`config.mk`:
```
export PLATFORM = asap7
export DESIGN_NAME = lfsr_gen
export DESIGN_NICKNAME = d
export VERILOG_FILES = /design/src/rtl/lfsr_pkg.sv /design/src/rtl/lfsr_step.sv /design/src/rtl/lfsr_gen.sv
export SDC_FILE = /design/constraint.sdc
export NUM_CORES = 1
export LEC_CHECK = 0
export ABC_AREA = 0
export BUFFER_PORTS_ARGS = -buffer_cell BUFx3_ASAP7_75t_R
export CORE_ASPECT_RATIO = 0.75
export CORE_MARGIN = 1
export CORE_UTILIZATION = 59
export CORNER = TC
export DETAILED_ROUTE_END_ITERATION = 16
export PLACE_DENSITY_LB_ADDON = 0.2
export SLEW_MARGIN = 20
export SYNTH_ARGS = -nofsm -noshare
export SYNTH_HDL_FRONTEND = slang
export SYNTH_SLANG_ARGS = --single-unit
```
`constraint.sdc`:
```
# times in ps, capacitances in fF
create_clock -name clk -period 1900 [get_ports clk]
set_clock_uncertainty 10 [all_clocks]
set_input_delay 285 -clock clk [delete_from_list [all_inputs] [get_ports clk]]
set_output_delay 285 -clock clk [all_outputs]
set_load 1 [all_outputs]
```
`src/rtl/lfsr_pkg.sv`:
```
`default_nettype none
// ============================================================================
//  Module      : lfsr_pkg
//  Description : Shared types and reset constants for the LFSR word generator.
//  Revision    : 1.0  initial release
// ============================================================================
package lfsr_pkg;

    // Feedback topology selected on load
    typedef enum logic {
        LFSR_FIB = 1'b0,
        LFSR_GAL = 1'b1
    } lfsr_mode_e;

    // Reset tap mask (x^16 + x^15 + x^13 + x^4 + 1) and reset seed, 16-bit form
    localparam logic [15:0] LFSR_TAPS_DEFAULT = 16'hD008;
    localparam logic [15:0] LFSR_SEED_DEFAULT = 16'h0001;

endpackage : lfsr_pkg
`default_nettype wire

```
`src/rtl/lfsr_step.sv`:
```
`default_nettype none
// ============================================================================
//  Module      : lfsr_step
//  Description : One combinational LFSR shift, Fibonacci or Galois form.
//                Emits the bit shifted out of the MSB and the next state.
//  Revision    : 1.0  initial release
// ============================================================================
module lfsr_step
    import lfsr_pkg::*;
#(
    parameter int WIDTH = 16
) (
    input  logic [WIDTH-1:0] state_in,
    input  logic [WIDTH-1:0] taps,
    input  lfsr_mode_e       mode,
    output logic [WIDTH-1:0] state_out,
    output logic             bit_out
);

    logic fib_fb;

    // The generated bit is always the MSB before the shift
    assign bit_out = state_in[WIDTH-1];

    // Fibonacci feedback is the parity of the tapped bits
    assign fib_fb  = ^(state_in & taps);

    // Select the next state for the active topology
    always_comb begin
        state_out = {state_in[WIDTH-2:0], fib_fb};
        if (mode == LFSR_GAL) begin
            // Galois: shift left, then fold the outgoing bit back through the taps
            state_out = {state_in[WIDTH-2:0], 1'b0} ^ (bit_out ? taps : '0);
        end
    end

endmodule : lfsr_step
`default_nettype wire

```
`src/rtl/lfsr_gen.sv`:
```
`default_nettype none
// ============================================================================
//  Module      : lfsr_gen
//  Description : LFSR word generator. OUT_W single steps are chained so a
//                whole output word is produced per cycle, delivered through a
//                valid/ready handshake with lock-up recovery and word counter.
//  Revision    : 1.0  initial release
// ============================================================================
module lfsr_gen
    import lfsr_pkg::*;
#(
    parameter int               WIDTH        = 16,
    parameter int               OUT_W        = 8,
    parameter logic [WIDTH-1:0] SEED_DEFAULT = WIDTH'(LFSR_SEED_DEFAULT),
    parameter logic [WIDTH-1:0] TAPS_DEFAULT = WIDTH'(LFSR_TAPS_DEFAULT)
) (
    input  logic             clk,
    input  logic             rst_n,
    input  logic             load,
    input  logic [WIDTH-1:0] seed,
    input  logic [WIDTH-1:0] taps,
    input  logic             mode,
    input  logic             en,
    output logic [OUT_W-1:0] dout,
    output logic             dout_valid,
    input  logic             dout_ready,
    output logic [WIDTH-1:0] state,
    output logic             lockup,
    output logic [15:0]      word_cnt
);

    // Substitute state used whenever the register would otherwise become all zero
    localparam logic [WIDTH-1:0] STATE_ONE = WIDTH'(1);

    logic [WIDTH-1:0] taps_q;
    lfsr_mode_e       mode_q;

    logic [OUT_W-1:0] gen_bits;
    logic [WIDTH-1:0] gen_state;
    logic             gen_zero;
    logic             seed_zero;
    logic             gen_go;
    logic             accept;

    // Chain of single steps; stage i produces output bit OUT_W-1-i (MSB first)
    for (genvar i = 0; i < OUT_W; i++) begin : g_step
        logic [WIDTH-1:0] cur;
        logic [WIDTH-1:0] nxt;
        logic             bit_o;

        if (i == 0) begin : g_first
            assign cur = state;
        end else begin : g_next
            assign cur = g_step[i-1].nxt;
        end

        lfsr_step #(
            .WIDTH (WIDTH)
        ) u_step (
            .state_in  (cur),
            .taps      (taps_q),
            .mode      (mode_q),
            .state_out (nxt),
            .bit_out   (bit_o)
        );

        assign gen_bits[OUT_W-1-i] = bit_o;
    end

    assign gen_state = g_step[OUT_W-1].nxt;
    assign gen_zero  = (gen_state == '0);
    assign seed_zero = (seed == '0);

    // A new word may be produced when the output slot is free or being emptied
    assign gen_go    = en && (!dout_valid || dout_ready);
    assign accept    = dout_valid && dout_ready;

    // LFSR state, configuration, output word and lock-up flag
    always_ff @(posedge clk or negedge rst_n) begin
        if (!rst_n) begin
            state      <= SEED_DEFAULT;
            taps_q     <= TAPS_DEFAULT;
            mode_q     <= LFSR_FIB;
            dout       <= '0;
            dout_valid <= 1'b0;
            lockup     <= 1'b0;
        end else if (load) begin
            // Load wins over everything; a pending word is simply dropped
            state      <= seed_zero ? STATE_ONE : seed;
            taps_q     <= taps;
            mode_q     <= lfsr_mode_e'(mode);
            dout_valid <= 1'b0;
            lockup     <= seed_zero;
        end else if (gen_go) begin
            state      <= gen_zero ? STATE_ONE : gen_state;
            dout       <= gen_bits;
            dout_valid <= 1'b1;
            if (gen_zero) begin
                lockup <= 1'b1;
            end
        end else if (accept) begin
            dout_valid <= 1'b0;
        end
    end

    // Count accepted words; cleared by load so a discarded word is never counted
    always_ff @(posedge clk or negedge rst_n) begin
        if (!rst_n) begin
            word_cnt <= '0;
        end else if (load) begin
            word_cnt <= '0;
        end else if (accept) begin
            word_cnt <= word_cnt + 16'd1;
        end
    end

endmodule : lfsr_gen
`default_nettype wire

```
# Word-level counts from Yosys, hierarchy flattened
# Cells that the tools add are included.
# totals
regBits	59
inputBits	38
word_cells	73
# op_classes
addsub	1
n_mux	28
n_bitwise	17
n_reduce_logical	20
# op_table
op	count
16-bit 2-to-1 mux	22
16-bit bitwise AND	8
16-bit parity	8
16-bit bitwise XOR	8
16-bit zero test	2
16-bit by 1-bit adder with 16-bit output, second input constant	1
1-bit 2-to-1 mux	6
2-bit nonzero test	3
2-bit AND reduction	2
3-bit nonzero test	1
1-bit logical AND	2
1-bit zero test	1
1-bit logical OR	1
1-bit NOT	1

# Depth between registers and ports, before layout
# Gate-level depths: netlist (run 1).
# logic_depth
depth_word	28
ltp_mapped	25
ltp_nobuf	21

# Modules after synthesis
# Synthesis (run 1) repeated with hierarchy kept, for this count alone.
# hier_totals
hier_cells	819
area_unflattened_um2	106.871
# modules_own_cells
module	n_inst	cells_each	area_per_inst_um2	seq_area_each_um2
lfsr_step	8	68	8.296	0.000
lfsr_gen	1	275	40.503	22.366

# Worst setup path after synthesis (run 1)
# Ideal clock, no wire load.
# synth_timing
kind	register to register
startpoint	register state[14]
endpoint	register state[0]
setup_ps	8.4
arrival_time_ps	757.6
required_ps	1881.6
path_slack_ps	1124.0
stages_incl_launch_ff	26
period_less_slack_ps	776.0
path_cell_list	DFFASRHQNx1 > BUFx6f > XOR2x2 > AO21x1 > AND3x1 > XNOR2x1 > BUFx6f > BUFx6f > AND2x2 > BUFx6f > XNOR2x2 > OA21x2 > AO32x1 > XOR2x2 > XNOR2x1 > XNOR2x1 > XNOR2x2 > XOR2x2 > AOI21x1 > OR3x2 > AO21x1 > XNOR2x2 > AOI211x1 > AO21x1 > OA222x2 > AO21x2
# synth_via
elab_chain_len	28
word_cells_on_any_way	43
classes_between	18 x mux; 16 x bitwise; 9 x reduce/logical
# synth_rtl
element	line	source
from (decl)	lfsr_gen.sv:27	output logic [WIDTH-1:0] state,
from (signal assigned)	lfsr_gen.sv:89	state <= seed_zero ? STATE_ONE : seed;
from (signal assigned)	lfsr_gen.sv:95	state <= gen_zero ? STATE_ONE : gen_state;
16-bit bitwise AND	lfsr_step.sv:26	assign fib_fb = ^(state_in & taps);
16-bit parity	lfsr_step.sv:26	
16-bit 2-to-1 mux *	lfsr_step.sv:31	if (mode == LFSR_GAL) begin
16-bit bitwise AND	lfsr_step.sv:26	
16-bit parity	lfsr_step.sv:26	
16-bit 2-to-1 mux *	lfsr_step.sv:31	
16-bit bitwise AND	lfsr_step.sv:26	
16-bit parity	lfsr_step.sv:26	
[12 not listed]	--	
16-bit 2-to-1 mux *	lfsr_step.sv:31	
16-bit bitwise AND	lfsr_step.sv:26	
16-bit parity	lfsr_step.sv:26	
16-bit 2-to-1 mux *	lfsr_step.sv:31	
16-bit zero test	lfsr_gen.sv:71	assign gen_zero = (gen_state == '0);
16-bit 2-to-1 mux *	lfsr_gen.sv:95	
16-bit 2-to-1 mux *	lfsr_gen.sv:94	end else if (gen_go) begin
16-bit 2-to-1 mux *	lfsr_gen.sv:87	end else if (load) begin
# Mark *: on every way between the ends. The rest lies on a longest branch, timed or not. The select of a mux whose other input is x is not followed.
# A chain may end at the register's enable or synchronous reset.

# Final worst setup path (run 1)
# layout_timing
startpoint	register mode_q
endpoint	register state[0]
# layout_via
elab_chain_len	26
word_cells_on_any_way	40
classes_between	18 x mux; 14 x bitwise; 8 x reduce/logical
# layout_rtl
element	line	source
from (decl)	lfsr_gen.sv:36	lfsr_mode_e mode_q;
from (signal assigned)	lfsr_gen.sv:91	mode_q <= lfsr_mode_e'(mode);
16-bit 2-to-1 mux	lfsr_step.sv:31	
16-bit bitwise AND / 16-bit 2-to-1 mux (equally long branches)	lfsr_step.sv:26, lfsr_step.sv:33	
16-bit parity / 16-bit bitwise XOR (equally long branches)	lfsr_step.sv:26, lfsr_step.sv:33	
16-bit 2-to-1 mux	lfsr_step.sv:31	
16-bit bitwise AND / 16-bit 2-to-1 mux (equally long branches)	lfsr_step.sv:26, lfsr_step.sv:33	
16-bit parity / 16-bit bitwise XOR (equally long branches)	lfsr_step.sv:26, lfsr_step.sv:33	
16-bit 2-to-1 mux	lfsr_step.sv:31	
16-bit bitwise AND / 16-bit 2-to-1 mux (equally long branches)	lfsr_step.sv:26, lfsr_step.sv:33	
[10 not listed]	--	
16-bit 2-to-1 mux	lfsr_step.sv:31	
16-bit bitwise AND / 16-bit 2-to-1 mux (equally long branches)	lfsr_step.sv:26, lfsr_step.sv:33	
16-bit parity / 16-bit bitwise XOR (equally long branches)	lfsr_step.sv:26, lfsr_step.sv:33	
16-bit 2-to-1 mux *	lfsr_step.sv:31	
16-bit zero test	lfsr_gen.sv:71	
16-bit 2-to-1 mux *	lfsr_gen.sv:95	
16-bit 2-to-1 mux *	lfsr_gen.sv:94	
16-bit 2-to-1 mux *	lfsr_gen.sv:87	
# Marked as above.

==> qor.txt, run 1 <==
status - finished, final reports clean
first-pass GRT wire length - 5830 µm
Main synth FF type - DFFASRHQNx1
Top delay family on crit path - XOR/XNOR gates
Tightest Pin Transition - 298 ps
DR iter-0 viols - 330
postcts setup bufs - 0
global route overflow - 0
largest area contributor in the netlist - XNOR2x2
beginning of the critical path - mode_q$_DFFE_PN0P_
Worst EP required - 1938 ps
Worst-path clk slew - 24 ps
Worst slew margin - 6.91%
Post-Syn Instances - 1146
number of port buffers - 79
overall routing resource usage - 15.0%
pins over their slew limit - 0
Placed Instance Area - 152 µm²
Max Cap Violations - 0
crit path time final - 1087 ps
Crit path buffers/inverters - 1
leading post-synthesis cells by cell area - XNOR2x2 (20%), DFFASRHQNx1 (15%), OR3x1 (4.7%)
vias in the first global route - 9668
Core Region - 246 µm²
Final Instance Area - 153 µm²
final hold vios - 0
post-synthesis cell type count - 56
worst setup path class - flop to flop
setup ws final - 813 ps
DR WL M3 - 1780 µm
Hold Path Class - flop to flop
row cnt - 50
Reg2Reg Setup Slack - 813 ps
die area - 319 µm²
Netlist Area Pre-Place - 148 µm²
1st-pass router iterations - 4
syn avg cell area - 0.129 µm²
CP Max Fanout - 88
Crit path depth - 22
FF-to-FF path depth - 22
f_max - 920 MHz
Critical Path Source Type - flop
H-tree lvl count - 3
fin crit share - 57.2%
Setup TNS Final - 0 ps
Yosys reg bits - 59
GP Congestion - 0.661
Reg-to-Reg End - state[0]$_DFFE_PN1P_
crit path capture - state[0]$_DFFE_PN1P_
diode count - 0
M2 Wirelength - 1430 µm
final WL - 4030 µm
CTS tree - done
worst hold slack - 61.0 ps
CTS Root Cell - BUFx4
Max stage delay on crit path - 89 ps
number of vias per cell - 8.65
crit-path cells - BUFx6f, NOR2x2, AND3x1, XNOR2x1, XNOR2x1, OA211x2, OR4x2, AO32x1, NAND3x2, XNOR2x2, AND2x4, XNOR2x1, XNOR2x1, XNOR2x1, XNOR2x1, XNOR2x1, XOR2x1, XNOR2x1, AOI211x1, AO21x1, OA222x2, AO21x2
clk buf depth - 2
Clk Latency, worst-skew pair - 66 ps
Critical Path AT - 1125 ps
sequential fraction of the synthesis area - 15.1%
WL/cell - 3.03 µm
Vias - 11500
Layout area overhead - 3.57%
ys async rst share - 100%
cts hold-fix bufs - 0
CTS resizes - 0
Sink Count - 59
M4 routed WL - 690 µm
Die Ht - 15.7 µm
dpl hpwl - 3040 µm
Yosys Warn Count - 1
area share of the largest cell type after synthesis - 20.5%
Top Ports - 80
RR Startpoint - mode_q$_DFFE_PN0P_
DRC violations left - 0
Critical Path Most Common Cell - XNOR2x1
Setup crit end kind - flop
Antenna Nets Post-Route - 0
Die X - 20.3 µm
largest net degree at the start of global routing - 89
Final setup violation count - 0
RSZ-0062 raised after global routing - no
Slowest cell on crit path - AO32x1
post-placement setup slack - 866 ps
Layout Nets - 1262
share of cells above drive strength 1 - 45.4%
Starting Density - 60.1%
total CTS buffers - 9
-- layout make-up --
type | instances | area (µm²)
multi-input combinational | 940 | 113
fill | 1361 | 93.0
sequential | 59 | 22.4
timing repair buffer | 87 | 7.67
inverter | 68 | 3.15
tap | 100 | 2.92
tie | 59 | 2.58
clock buffer | 9 | 0.919
clock inverter | 7 | 0.642
-- flip-flops by register name, summed over array words and instances, names as in the netlist --
signal	cells
taps_q	16
mode_q	1
dout	8
state	16
lockup	1
dout_valid	1
word_cnt	16
-- worst reg2reg max path: cells and delay by family, from the launching register on --
kind	cells	stage delay, ps
AO/OA/AOI/OAI	6	281
AND/OR/NAND/NOR	5	317
flip-flops	1	62
buffers and inverters	1	37
XOR/XNOR	10	363
-- worst min-delay path by stage --
stage / startpoint / end / depth (start not counted)
after floorplan: dout[1]$_DFFE_PN0P_ / dout[1]$_DFFE_PN0P_ / 2
after global placement: dout[1]$_DFFE_PN0P_ / dout[1]$_DFFE_PN0P_ / 2
after detailed placement: dout[1]$_DFFE_PN0P_ / dout[1]$_DFFE_PN0P_ / 2
after CTS: dout[1]$_DFFE_PN0P_ / dout[1]$_DFFE_PN0P_ / 2
after global routing: dout[3]$_DFFE_PN0P_ / dout[3]$_DFFE_PN0P_ / 2
final: dout[1]$_DFFE_PN0P_ / dout[1]$_DFFE_PN0P_ / 2
-- metrics by stage --
step | cells | util, %
floorplan | 1204 | -
global route | 1329 | 62.2
global placement | 1313 | 61.6
detailed placement | 1313 | 61.6
finish | 1329 | 62.2
CTS | 1329 | 62.2
-- routing by layer --
metal  vias up  part of all wire, %  GRT usage [%]
M7           -                    0              0
M6           0                0.074              0
M5           2                  3.2           2.76
M4         138                   17           6.50
M3        1087                   44           27.5
M2        6262                   35           36.6
M1        4001                    -              -
-- Yosys cell counts (12+ instances only) --
master       count
AO21x1          66
AND4x1          12
XOR2x2          37
NOR2x1          61
DFFASRHQNx1     59
XNOR2x2        189
BUFx2           26
OR2x2           26
AO221x1         13
OA211x2         16
BUFx6f          19
AND3x1          70
OA21x2          43
OAI21x1         26
BUFx8           17
OR3x1           79
AND2x2          78
AO32x1          16
INVx1           58
NAND2x1         44
XNOR2x1         37
-- cell families after synthesis --
family          Yosys count  synth area share [%]
simple gates            424                  26.6
xor+xnor                265                  29.1
compound gates          251                  20.7
buf+inv                 146                  8.47
flops                    59                  15.1
other cells               1                0.0295
-- placed cells by master (no fill, tap or decap), drive strengths merged, types with 29 or more instances in the layout --
cell         n
AND3        73
OA21        43
XNOR2      226
TIEHI       59
AO21        69
BUF         96
NAND2       44
XOR2        39
OR3         81
AND2        82
INV         75
NOR2        64
DFFASRHQN   59
OR2         29
Power of run 1 is left out: the tool's default activity adds up to more than one toggle a clock period on the data nets, which glitch-free logic cannot reach.
==> inputs of run 2 (changes only) <==
Clock period 1900 ps to 1141 ps, I/O delays scaled along.
==> run 2 against run 1 <==
- flip-flop and latch count is the same
- critical path depth is the same
- final cell count grew 0.23%
- first-iteration DRC count grew 1.8%
- setup slack lost 670 ps
==> qor.txt, run 2 (synthesis results as in run 1) <==
Setup crit end kind - flop
largest net degree at the start of global routing - 82
Critical Path AT - 1038 ps
Top Ports - 80
die area - 319 µm²
Hold Path Class - flop to flop
global route overflow - 0
Crit path buffers/inverters - 1
number of vias per cell - 8.80
total CTS buffers - 9
Die X - 20.3 µm
Setup TNS Final - 0 ps
Antenna Nets Post-Route - 0
Worst-path clk slew - 13 ps
f_max - 998 MHz
CTS resizes - 0
dpl hpwl - 3100 µm
Starting Density - 60.1%
1st-pass router iterations - 4
Die Ht - 15.7 µm
Largest regs - state: 16 flops, taps_q: 16 flops, word_cnt: 16 flops
DRC violations left - 0
Max stage delay on crit path - 110 ps
storage element area - 22.4 µm²
Sink Count - 59
Clk Latency, worst-skew pair - 65 ps
most common cell after layout, fill and taps aside - XNOR2x2
DR top layer - M6
final WL - 4040 µm
Worst slew margin - 36.4%
Max Cap Violations - 0
postcts setup bufs - 0
Slowest cell on crit path - DFFASRHQNx1
DR iter-0 viols - 336
share of cells above drive strength 1 - 45.5%
status - finished, final reports clean
CP Max Fanout - 23
setup ws final - 139 ps
H-tree lvl count - 3
Worst EP required - 1177 ps
post-placement setup slack - 158 ps
worst setup path class - flop to flop
area occupied by multi-input gates - 113 µm²
WL/cell - 3.04 µm
clk buf depth - 2
Vias - 11700
pins over their slew limit - 0
fin crit share - 87.9%
CTS tree - done
row cnt - 50
Final setup violation count - 0
diode count - 0
RSZ-0062 raised after global routing - no
vias in the first global route - 9659
most frequent cells in the layout - XNOR2x2 (189), BUFx3 (88), OR3x1 (79)
Core Region - 246 µm²
crit-path cells - BUFx6f, OAI21x1, AND3x1, XNOR2x1, XNOR2x1, OA211x2, OR4x2, AO32x1, NAND3x2, XNOR2x2, AND2x4, XNOR2x1, XNOR2x1, XNOR2x1, XNOR2x1, XNOR2x1, XOR2x1, XNOR2x1, AOI211x1, AO21x1, OA222x2, AO21x2
first-pass GRT wire length - 5810 µm
Critical Path Most Common Cell - XNOR2x1
Layout Nets - 1265
Tightest Pin Transition - 204 ps
Filler Cell Count - 1341
crit path time final - 1002 ps
final hold vios - 0
Layout area overhead - 4.47%
DR WL M3 - 1780 µm
M2 Wirelength - 1430 µm
cts hold-fix bufs - 0
number of port buffers - 79
overall routing resource usage - 15.0%
Top delay family on crit path - XOR/XNOR gates
CTS Root Cell - BUFx4
Critical Path Source Type - flop
M4 routed WL - 737 µm
GP Congestion - 0.660
[run 2: worst paths after layout]
kind | from | endpoint | slack (ps) | cells after the start
max | state[15]$_DFFE_PN0P_ | state[0]$_DFFE_PN1P_ | 139 | 22
max in group asynchronous | rst_n | taps_q[14]$_DFFE_PN1P_ | 894 | 1
min in group asynchronous | rst_n | word_cnt[6]$_DFFE_PN0P_ | 119 | 1
min reg2reg | dout[1]$_DFFE_PN0P_ | dout[1]$_DFFE_PN0P_ | 62 | 2
min | dout[1]$_DFFE_PN0P_ | dout[1]$_DFFE_PN0P_ | 62 | 2
max reg2reg | state[15]$_DFFE_PN0P_ | state[0]$_DFFE_PN1P_ | 139 | 22
[run 2: routing by layer]
metal / global-route usage (%) / up-vias
M7: 0 / -
M1: - / 4008
M3: 27.4 / 1207
M6: 0 / 0
M4: 7.15 / 133
M5: 1.48 / 8
M2: 37.4 / 6359
[run 2: final cells by class]
type,instances,area share [%]
clock buffers,13,1.46
clock inverters,3,0.160
inverters,68,2.04
multi-input cells,940,73.1
flip-flops and latches,59,14.5
well taps,100,1.88
tie cells,59,1.67
repair buffers,90,5.20
[run 2: per-stage QoR]
stage	utilization (%)	cell area [µm²]	hold WS [ps]	std cells
after global placement	61.8	152	61.5	1316
after global routing	62.8	155	65.3	1332
after CTS	62.8	155	62.3	1332
final	62.8	155	62.2	1332
after floorplan	-	151	61.7	1204
after detailed placement	61.8	152	62.6	1316
[run 2: tightest hold or removal path, stage by stage (launching register included)]
cell and delay, ps:
DFFASRHQNx1 52, INVx1 12, AO21x1 22
Power of run 2 is left out for the same reason.
==> inputs of run 3 (changes only) <==
Settings changed: CORE_UTILIZATION 59 to 57, SLEW_MARGIN 20 to default.
Clock period 1141 ps to 875 ps, I/O delays scaled along.
==> run 3 against run 2 <==
- fmax increased by 16%
- via count up 0.25%
- setup slack got worse by 130 ps
- die area is 3.1% higher
- global-route usage fell by 0.32 points
- first-iteration DRC count decreased by 2.1%
==> qor.txt, run 3 (synthesis results as in run 1) <==
row cnt - 51
Largest regs - state: 16 flops, taps_q: 16 flops, word_cnt: 16 flops
vias in the first global route - 9911
1st-pass router iterations - 4
Max stage delay on crit path - 99 ps
share of cells above drive strength 1 - 47.8%
worst setup path class - flop to flop
Layout area overhead - 7.60%
dpl hpwl - 3270 µm
Critical Path AT - 903 ps
DR iter-0 viols - 329
RR Startpoint - taps_q[14]$_DFFE_PN1P_
CTS resizes - 0
number of port buffers - 79
Worst slew margin - 43.9%
f_max - 1150 MHz
Vias - 11700
Crit path buffers/inverters - 1
M4 routed WL - 696 µm
final hold vios - 0
Top delay family on crit path - simple AND/OR/NAND/NOR gates
number of vias per cell - 8.46
Antenna Nets Post-Route - 0
diode count - 0
most frequent cells in the layout - XNOR2x2 (189), BUFx3 (135), OR3x1 (79)
most common cell after layout, fill and taps aside - XNOR2x2
Setup crit end kind - flop
FF-to-FF path depth - 21
Reg2Reg Setup Slack - 9 ps
pins over their slew limit - 0
crit path time final - 866 ps
global route overflow - 0
Starting Density - 57.9%
crit-path cells - OR2x4, AO21x1, AND3x2, OR3x1, OA211x2, OR4x2, BUFx3, AND3x1, XNOR2x2, AND3x1, AO221x1, XNOR2x1, XNOR2x2, XNOR2x1, XNOR2x1, XNOR2x1, XNOR2x2, AOI211x1, AO21x1, OA222x2, AO21x2
DR WL M3 - 1780 µm
Slowest cell on crit path - DFFASRHQNx1
Hold Path Class - input pin to async pin
Crit path depth - 21
DRC violations left - 0
overall routing resource usage - 14.7%
die area - 329 µm²
Clk Latency, worst-skew pair - 64 ps
RSZ-0062 raised after global routing - no
worst hold slack - 50.7 ps
largest net degree at the start of global routing - 46
Reg-to-Reg End - state[0]$_DFFE_PN1P_
final WL - 4070 µm
Critical Path Most Common Cell - XNOR2x1
Die Ht - 16.0 µm
Worst-path clk slew - 23 ps
Max Cap Violations - 0
Sink Count - 59
status - finished, final reports clean
Tightest Pin Transition - 180 ps
WL/cell - 2.93 µm
CTS tree - done
Die X - 20.6 µm
Setup TNS Final - 0 ps
CTS Root Cell - BUFx4
GP Congestion - 0.638
H-tree lvl count - 3
total CTS buffers - 9
Core Region - 256 µm²
Critical Path Source Type - flop
clk buf depth - 2
M2 Wirelength - 1490 µm
fin crit share - 99.0%
Top Ports - 80
Worst EP required - 912 ps
Final setup violation count - 0
Layout Nets - 1319
final core utilization - 62.3%
CP Max Fanout - 15
first-pass GRT wire length - 5890 µm
==> run 3: cell types whose count changed in the layout (fill, tap and decap cells not counted) <==
cell | previous run | this run
BUFx10 | 10 | 2
BUFx2 | 2 | 1
BUFx3 | 88 | 135
BUFx4 | 1 | 9
BUFx6f | 1 | 8
CKINVDCx5p33 | 0 | 1
INVx3 | 3 | 2
INVx4 | 2 | 3
==> run 3: repair_timing <==
| item | 4_1_cts | 5_1_grt |
|---|---|---|
| hold buffers | 0 | 0 |
| setup endpoints to repair | 0 | 2 |
| setup buffers | 0 | 2 |
==> run 3: final cells by class <==
type	count	area (µm²)
Multi-Input combinational cell	940	113
Fill cell	1359	96.4
Sequential cell	59	22.4
Timing Repair Buffer	144	13.2
Inverter	68	3.15
Tap cell	102	2.97
Tie cell	59	2.58
Clock buffer	12	1.37
Clock inverter	4	0.583
==> run 3: worst reg2reg max path: stages (launching register included) <==
cell and delay [ps]:
DFFASRHQNx1 99, OR2x4 54, AO21x1 43, AND3x2 35, OR3x1 40, OA211x2 46
OR4x2 48, BUFx3 34, AND3x1 62, XNOR2x2 44, AND3x1 25, AO221x1 28
XNOR2x1 25, XNOR2x2 40, XNOR2x1 21, XNOR2x1 28, XNOR2x1 26, XNOR2x2 42
AOI211x1 24, AO21x1 24, OA222x2 33, AO21x2 17
==> run 3: worst max path at each step <==
stage	startpoint	to	slack (ps)
floorplan	state[14]$_DFFE_PN0P_	state[0]$_DFFE_PN1P_	99
global placement	state[14]$_DFFE_PN0P_	state[0]$_DFFE_PN1P_	28
detailed placement	state[14]$_DFFE_PN0P_	state[0]$_DFFE_PN1P_	23
CTS	state[14]$_DFFE_PN0P_	state[0]$_DFFE_PN1P_	16
global route	taps_q[15]$_DFFE_PN1P_	state[0]$_DFFE_PN1P_	3
finish	taps_q[14]$_DFFE_PN1P_	state[0]$_DFFE_PN1P_	9
==> run 3: layer usage <==
metal  track usage [%]  part of all wire (%)  vias up
M2                37.1                    37     6440
M3                27.1                    44     1092
M6                   0                 0.074        0
M5                1.93                   2.5        2
M4                5.31                    17       99
M1                   -                     -     4111
M7                   0                     0        -
==> run 3: metrics by stage <==
stage,instances,setup WS (ps),cell area (µm²)
global route,1388,2.64,159
CTS,1386,16.0,159
global placement,1370,28.4,157
floorplan,1204,99.0,151
detailed placement,1370,22.9,157
finish,1388,9.00,159
Power of run 3 is left out for the same reason.
